<file path="src/rtl/pipe_ctrl.sv">
// Central 5-stage pipeline controller: stall vector merge, jump/interrupt flush,
// precise interrupt entry sequencing and a sticky stall-timeout lock-up detector.
module pipe_ctrl #(
  parameter int STALL_TIMEOUT = 1024,
  parameter int CNT_WIDTH     = 11
) (
  input  logic        clk_i,
  input  logic        rst_i,
  input  logic        stall_if_i,
  input  logic        stall_id_i,
  input  logic        stall_exe_i,
  input  logic        stall_mem_i,
  input  logic        jump_req_i,
  input  logic        exe_valid_i,
  input  logic [31:0] exe_pc_i,
  input  logic        int_req_i,
  input  logic        int_en_i,
  output logic [5:0]  stall_o,
  output logic        flush_jump_o,
  output logic        flush_int_o,
  output logic        int_ack_o,
  output logic [31:0] int_epc_o,
  output logic        stall_timeout_o
);

  typedef enum logic [1:0] {IDLE, WAIT, ACK, HOLD} state_e;

  localparam logic [CNT_WIDTH-1:0] TIMEOUT_C = CNT_WIDTH'(STALL_TIMEOUT);

  state_e               state_q, state_d;
  logic                 int_ack_q, int_ack_d;
  logic [31:0]          int_epc_q, int_epc_d;
  logic [CNT_WIDTH-1:0] cnt_q, cnt_d;
  logic                 timeout_q, timeout_d;
  logic                 int_pend, take, flush_int;

  // The most downstream stalling stage freezes itself and everything upstream.
  always_comb begin
    stall_o = 6'b000000;
    if (stall_mem_i)      stall_o = 6'b011111;
    else if (stall_exe_i) stall_o = 6'b001111;
    else if (stall_id_i)  stall_o = 6'b000111;
    else if (stall_if_i)  stall_o = 6'b000011;
  end

  assign flush_jump_o = jump_req_i & ~stall_mem_i;

  assign int_pend = int_req_i & int_en_i;
  assign take     = int_pend & exe_valid_i & ~stall_mem_i & ~stall_exe_i & ~jump_req_i;

  always_comb begin
    state_d   = state_q;
    flush_int = 1'b0;
    int_ack_d = 1'b0;
    int_epc_d = int_epc_q;
    case (state_q)
      IDLE: if (int_pend) state_d = WAIT;
      WAIT: begin
        if (!int_pend) begin
          state_d = IDLE;
        end else if (take) begin
          flush_int = 1'b1;
          int_epc_d = exe_pc_i;
          int_ack_d = 1'b1;
          state_d   = ACK;
        end
      end
      ACK:  state_d = HOLD;
      // Wait for the level request to drop so the same request cannot trap twice.
      HOLD: if (!int_req_i) state_d = IDLE;
      default: state_d = IDLE;
    endcase
  end

  assign flush_int_o = flush_int & ~rst_i;

  always_comb begin
    if (stall_o == 6'b000000)   cnt_d = '0;
    else if (cnt_q == TIMEOUT_C) cnt_d = cnt_q;
    else                         cnt_d = cnt_q + 1'b1;
    timeout_d = timeout_q | (cnt_d == TIMEOUT_C);
  end

  always_ff @(posedge clk_i) begin
    if (rst_i) begin
      state_q   <= IDLE;
      int_ack_q <= 1'b0;
      int_epc_q <= '0;
      cnt_q     <= '0;
      timeout_q <= 1'b0;
    end else begin
      state_q   <= state_d;
      int_ack_q <= int_ack_d;
      int_epc_q <= int_epc_d;
      cnt_q     <= cnt_d;
      timeout_q <= timeout_d;
    end
  end

  assign int_ack_o       = int_ack_q;
  assign int_epc_o       = int_epc_q;
  assign stall_timeout_o = timeout_q;

endmodule

</file>
<file path="config.mk">
export PLATFORM = ihp-sg13g2
export DESIGN_NAME = pipe_ctrl
export DESIGN_NICKNAME = d
export VERILOG_FILES = /design/src/rtl/pipe_ctrl.sv
export SDC_FILE = /design/constraint.sdc
export NUM_CORES = 1
export LEC_CHECK = 0
export BUFFER_PORTS_ARGS = -buffer_cell sg13g2_buf_1
export CORE_UTILIZATION = 50
export CTS_BUF_LIST = sg13g2_buf_2 sg13g2_buf_4 sg13g2_buf_8
export DETAILED_ROUTE_END_ITERATION = 6
export HOLD_SLACK_MARGIN = 0.1
export PLACE_DENSITY = 0.86
export SLEW_MARGIN = 30
export SYNTH_ARGS = -nofsm -noshare
export SYNTH_HDL_FRONTEND = slang
export SYNTH_SLANG_ARGS = --single-unit
</file>
<file path="constraint.sdc">
create_clock -name clk_i -period 1.4 [get_ports clk_i]
set_input_delay 0.21 -clock clk_i [delete_from_list [all_inputs] [get_ports clk_i]]
set_output_delay 0.21 -clock clk_i [all_outputs]
set_load 0.02 [all_outputs]
</file>
Word-level counts from Yosys, hierarchy flattened:

Cells that the tools add are included.

* add/subtract/negate cells: 1
* equal/unequal tests: 8
* muxes and demuxes: 14
* bitwise operators: 12
* reduce and logical (&&, ||, !) cells: 4

Operator list (count)
* $eq A11 B11 Y1 const B: 2
* $mux W11: 2
* $add A11 B1 Y11 const B: 1
* $mux W2: 5
* $pmux W2 S4: 1
* $and A1 B1 Y1: 7
* $logic_not A6 Y1: 1
* $reduce_and A3 Y1: 2
* $mux W5: 1
* $eq A2 B2 Y1 const B: 2
* $mux W4: 1
* $ne A2 B2 Y1 const B: 2
* $not A1 Y1: 4
* $mux W1: 3
* $mux W3: 1
* $ne A3 B3 Y1 const B: 1
* $eq A2 B1 Y1 const B: 1
* $logic_not A2 Y1: 1
* $or A1 B1 Y1: 1

* register bits: 47
* input port bits: 42

Logic depth before layout (Yosys ltp):

Gate-level depths: netlist of the first run.

* word-level depth: 9
* depth in mapped cells: 6
* depth with buffers taken out: 4

Worst setup path after synthesis of the first run:

No wires, ideal clock.

* path kind: input-to-output
* start: in stall_mem_i
* end: out flush_int_o
* arrival time: 967 ps
* setup slack: 223 ps
* stages: 5
* path buffers: 2
* cells stage by stage: or2_2 or4_1 buf_2 buf_2 nor2_1

* word-level cells in the longest chain between the ends: 8

RTL lines
* start: declaration: line 12 `input logic stall_mem_i,`
* $not A1 Y1: line 49 `assign take = int_pend & exe_valid_i & ~stall_mem_i & ~stall_exe_i & ~jump_req_i;`
* $and A1 B1 Y1 (3 in a row): line 49
* $mux W1: line 61 `end else if (take) begin`
* $mux W1: line 59 `if (!int_pend) begin`
* $mux W1
* $and A1 B1 Y1: line 75 `assign flush_int_o = flush_int & ~rst_i;`
* end: declaration: line 20 `output logic flush_int_o,`

Every way passes these cells.

Final worst setup path of the first run:

* start: reg state_q[1]
* end: out flush_int_o

* word-level cells in the longest chain between the ends: 3

RTL lines
* start: declaration: line 30 `state_e state_q, state_d;`
* start signal: assignment: line 92 `state_q <= state_d;`
* $eq A2 B1 Y1: line 56 `case (state_q)`
* $mux W1
* $and A1 B1 Y1: line 75

Every way passes these cells.

==> flow_summary.yaml, run 1 <==
global_routing:
  grt_pass1_vias: 1985
  antenna_found_initial: 0
  track_usage: 0.0734
  grt_pass1_wl_mm: 12.7
  grt_remaining_overflow: 0
  grt_max_degree: 9
clocking:
  tritoncts: "built"
  clockBufferDepth: 2
  cts_made_buffers: 9
  root_buffer: "buf_4"
  clock_latency_ns: 0.23
  postCtsHoldBufs: 0
  cts-htree-levels: 3
  cts-resized-gates: 0
  cts_setup_buffers: 0
  clk_pin_slew_ns: 0.05
  cts.sinks: 47
timing:
  setup_tns_ns: 0
  timing.hold.ws_ns: 0.143
  fmaxAchievable_ghz: 0.829
  clock_skew_ns: 0.00305
  fin_crit_ns: 1.21
  finalSetupViolCount: 0
  slew_viol_final: 0
  fin_crit_sh: 0.862
  worstMarginPinSlew_ns: 0.259
  rsz0062_at_grt: "false"
  drv_fanout: 0
  relSlewSlack: 0.897
  final-hold-violation-count: 0
floorplanning:
  pin_count: 84
  nWellTaps: 0
  fp.dieArea_mm2: 0.0159
  rows: 23
  fp.coreArea_mm2: 0.00789
  die_w_um: 126
  die_height_um: 126
  initial_core_util: 0.527
worst_setup_path:
  slowest_stage: "or4_1"
  endpoint_kind: "primary output"
  crit_chain: "nand2b_1, or4_1, nor2_1, buf_1"
  worstPathArrival_ns: 1.00
  slowest_delay_ns: 0.26
  path_class: "reg -> out"
  worstPathRequired_ns: 1.19
  crit_fanout: 7
  crit_path_start_kind: "flop"
route:
  drt_pass1_iterations: 4
  drcViolationCount: 0
  routed_wl_mm: 8.11
  wl_per_cell_um: 22.2
  antenna_left: 0
  drt-initial-drc-count: 102
  via_per_inst: 4.85
  vias: 1769
finish:
  antenna_cells: 0
  drive_gt1_frac: 0.216
  nFillCells: 415
  area_delta_synth_final_pct: 25.5
  finalNetCount: 408
  fin_cells: 365
synthesis:
  post_synth_num_cell_types: 29
  syn_inst: 224
  seq_area_frac_synth: 0.553
  ys_ff_latch: 47
  synthFlopType: "dfrbpq_1"
  yosys_warnings: 1
  syn_area_mm2: 0.00416
  synth.avg_cell_area_um2: 18.6
flow_run:
  maxCapViolations: 0
power:
  power.switching_mw: 0.355
  power.internal_mw: 2.10
  switching_share: 0.145
  pwr-share-seq: 0.746
  cellPowerDensity_mw_per_mm2: 470
  p_leak_nw: 185
  max-vdd-ir-drop_uv: 5970
  combPwrFrac: 0.042
  p_clk_frac: 0.212
placed_design:
  portBuffers: 82
  gp_congestion: 0.512
  dpl.hpwl_mm: 6.90
  dp.cells: 355
status:
  status: "finished, final reports clean"
min_path:
  hp-class: "in -> reg"
## cell usage in the layout, fill, tap and decap left out, types with 5 or more instances in the layout
| master | count |
|---|---|
| buf_1 | 95 |
| dfrbpq_1 | 47 |
| tiehi | 47 |
| nand2_1 | 38 |
| nand2_2 | 30 |
| a21oi_2 | 30 |
| nor2_1 | 13 |
| buf_4 | 10 |
| a21oi_1 | 7 |
| xor2_1 | 5 |
## logic make-up after synthesis
logic type                count (synthesis)  share of synthesized area
AOI/OAI and AO/OA                        41                      0.130
xor gates and xnor gates                  9                     0.0314
buffers and inverters                    17                     0.0423
DFF                                      47                      0.553
other                                     2                    0.00349
and+or+nand+nor                         108                      0.240
## critical path, delay by kind of cell (launching register included)
family | cells | cell delay [ns]
and+or+nand+nor | 3 | 0.45
buffers and inverters | 1 | 0.13
DFF | 1 | 0.19
## metrics by stage
step | util | instance area [µm²] | total power, mW | setup WS (ns)
2_1_floorplan | - | 4490 | 1.91 | 0.223
3_3_place_gp | 0.645 | 5080 | 1.95 | 0.127
3_5_place_dp | 0.645 | 5080 | 1.95 | 0.0735
4_1_cts | 0.662 | 5220 | 2.46 | 0.175
5_1_grt | 0.662 | 5220 | 2.53 | 0.0831
6_report | 0.662 | 5220 | 2.45 | 0.194
## state kept, by name (all words and copies together), names as in the netlist
register,count
int_ack_o,1
stall_timeout_o,1
cnt_q,11
int_epc_o,32
state_q,2
## layout make-up
type	instances	area [µm²]	share of cell area
clock buffers	9	131	0.0250
clock inverters	1	5.44	0.00104
inverters	2	10.9	0.00209
multi-input cells	158	1670	0.319
flip-flops and latches	47	2300	0.441
tie cells	48	348	0.0667
repair buffers	100	755	0.145
## synthesized netlist by cell type (3+ instances only)
master / n / area share
dfrbpq_1: 47 / 0.55
nand2_1: 38 / 0.066
a21oi_2: 30 / 0.10
nand2_2: 30 / 0.078
nor2_1: 13 / 0.023
buf_1: 8 / 0.014
a21oi_1: 7 / 0.015
xor2_1: 5 / 0.017
buf_2: 4 / 0.0087
nand2b_1: 4 / 0.0087
nand4_1: 4 / 0.010
xnor2_1: 4 / 0.014
buf_8: 3 / 0.017
nand3_1: 3 / 0.0065
nor4_1: 3 / 0.0078
o21ai_1: 3 / 0.0065
## power by group through the flow
stage / registers [mW] / logic, mW / clock network [mW]
2_1_floorplan: 1.85 / 0.0535 / 0
3_3_place_gp: 1.85 / 0.0959 / 0
3_5_place_dp: 1.85 / 0.0994 / 0
4_1_cts: 1.83 / 0.100 / 0.532
5_1_grt: 1.83 / 0.115 / 0.588
6_report: 1.83 / 0.102 / 0.519
## per-layer routing
layer / wire (µm) / global-route usage / vias up / share of wire
Metal4: 151 / 0.00150 / 0 / 0.019
Metal5: 0 / 0 / - / 0
Metal3: 3530 / 0.110 / 15 / 0.44
Metal2: 4420 / 0.192 / 745 / 0.55
Metal1: - / - / 1009 / -
## worst paths after layout
path / start / to / slack (ns) / cells after the start
max reg2reg: cnt_q[1] / stall_timeout_o / 0.24 / 4
min: exe_pc_i[12] / int_epc_o[12] / 0.14 / 3
max: state_q[1] / flush_int_o / 0.19 / 4
min reg2reg: int_epc_o[1] / int_epc_o[1] / 0.30 / 2
No activity file was read; power rests on OpenSTA's default activity.
==> run 2: changes to the inputs <==
--- a/config.mk
+++ b/config.mk
@@ -6,11 +6,11 @@
 export NUM_CORES = 1
 export LEC_CHECK = 0
 export BUFFER_PORTS_ARGS = -buffer_cell sg13g2_buf_1
-export CORE_UTILIZATION = 50
+export CORE_UTILIZATION = 52
 export CTS_BUF_LIST = sg13g2_buf_2 sg13g2_buf_4 sg13g2_buf_8
 export DETAILED_ROUTE_END_ITERATION = 6
 export HOLD_SLACK_MARGIN = 0.1
-export PLACE_DENSITY = 0.86
+export PLACE_DENSITY = 0.89
 export SLEW_MARGIN = 30
 export SYNTH_ARGS = -nofsm -noshare
 export SYNTH_HDL_FRONTEND = slang
==> flow_summary.yaml, run 2 (synthesis gave the netlist of run 1 again) <==
status:
  status: "finished, final reports clean"
clocking:
  cts_made_buffers: 9
  cts.sinks: 47
  tritoncts: "built"
  clock_latency_ns: 0.23
  clk_pin_slew_ns: 0.05
  clockBufferDepth: 2
  cts-htree-levels: 3
  cts-resized-gates: 0
  postCtsHoldBufs: 0
  cts_setup_buffers: 0
  root_buffer: "buf_4"
timing:
  worstMarginPinSlew_ns: 0.308
  fin_crit_sh: 0.921
  rsz0062_at_grt: "false"
  drv_fanout: 0
  relSlewSlack: 0.877
  setup_tns_ns: 0
  fin_crit_ns: 1.29
  fmaxAchievable_ghz: 0.776
  clock_skew_ns: 0.00753
  slew_viol_final: 0
  final-hold-violation-count: 0
  finalSetupViolCount: 0
route:
  drt_pass1_iterations: 4
  vias: 1809
  drcViolationCount: 0
  drt-initial-drc-count: 123
  via_per_inst: 4.98
  wl_per_cell_um: 21.5
  routed_wl_mm: 7.82
  antenna_left: 0
floorplanning:
  initial_core_util: 0.539
  pin_count: 84
  rows: 23
  nWellTaps: 0
  fp.dieArea_mm2: 0.0155
  die_height_um: 124
  fp.coreArea_mm2: 0.00772
  die_w_um: 124
global_routing:
  antenna_found_initial: 0
  grt_pass1_vias: 1890
  track_usage: 0.0718
  grt_pass1_wl_mm: 12.3
  grt_remaining_overflow: 0
  grt_max_degree: 9
worst_setup_path:
  r2r_slack_ns: 0.20
  crit_path_start_kind: "flop"
  r2r_end: "cnt_q[10]"
  crit_fanout: 8
  endpoint_kind: "primary output"
  path_class: "reg -> out"
  worstPathArrival_ns: 1.08
  rr_startpoint: "cnt_q[0]"
  r2r_cells: 4
  worstPathRequired_ns: 1.19
min_path:
  min_from: "exe_pc_i[14]"
  holdPathStages: 3
  min_to: "int_epc_o[14]"
  hp-class: "in -> reg"
placed_design:
  dpl_cell_area_mm2: 0.00507
  portBuffers: 82
  dp.cells: 353
  dpl.hpwl_mm: 6.47
  gp_congestion: 0.533
finish:
  largest_register_ff_count: 32
  final_common_cell: "buf_1"
  multi_input_area_mm2: 0.00167
  drive_gt1_frac: 0.229
  regArea_mm2: 0.00230
  final_area_mm2: 0.00521
  finalNetCount: 406
  antenna_cells: 0
  fin_cells: 363
  nFillCells: 394
  layout_common_cells: "buf_1 (89), dfrbpq_1 (47), tiehi (47)"
  area_delta_synth_final_pct: 25.2
power:
  cellPowerDensity_mw_per_mm2: 470
  max-vdd-ir-drop_uv: 4620
  p_leak_nw: 176
  finalPower_mw: 2.45
flow_run:
  maxCapViolations: 0
==> run 2: cell count changes in the layout (fill, tap and decap cells not counted), sizes merged <==
| cell | before | now |
|---|---|---|
| buf | 109 | 107 |
==> run 2: report_power, final <==
part / internal, mW / switching [mW]
logic: 0.0355 / 0.0662
registers: 1.82 / 0.00768
clock network: 0.238 / 0.280
total: 2.10 / 0.354
==> run 2: per-layer routing <==
layer	wire length, µm	global-route usage
Metal4	87	0
Metal5	0	0
Metal3	3300	0.104
Metal2	4430	0.195
==> run 2: worst max-delay path, stage by stage (launching register included) <==
cell	delay (ns)
dfrbpq_1	0.20
nand2b_1	0.14
or4_1	0.28
nor2_1	0.09
buf_1	0.15
==> run 2: cell type report <==
cell class                      instances  area share
Clock buffer                            9      0.0251
Clock inverter                          1     0.00105
Timing Repair Buffer                   98       0.143
Tie cell                               48      0.0669
Inverter                                2     0.00209
Sequential cell                        47       0.442
Multi-Input combinational cell        158       0.320
==> run 2: through the flow <==
step,setup slack (ns),hold WS [ns],utilization
global placement,0.168,0.279,0.657
floorplan,0.223,0.273,-
detailed placement,0.138,0.282,0.657
global route,0.0379,0.117,0.675
finish,0.111,0.136,0.675
CTS,0.105,0.130,0.675
==> run 2: worst max-delay path by stage <==
stage                     cells past startpoint            end   startpoint
after floorplan                               5    flush_int_o  stall_mem_i
after global placement                        7  int_epc_o[13]  stall_mem_i
after detailed placement                      7  int_epc_o[26]  stall_mem_i
after CTS                                     4    flush_int_o   state_q[1]
after global routing                          4    flush_int_o   state_q[1]
final                                         4    flush_int_o   state_q[1]
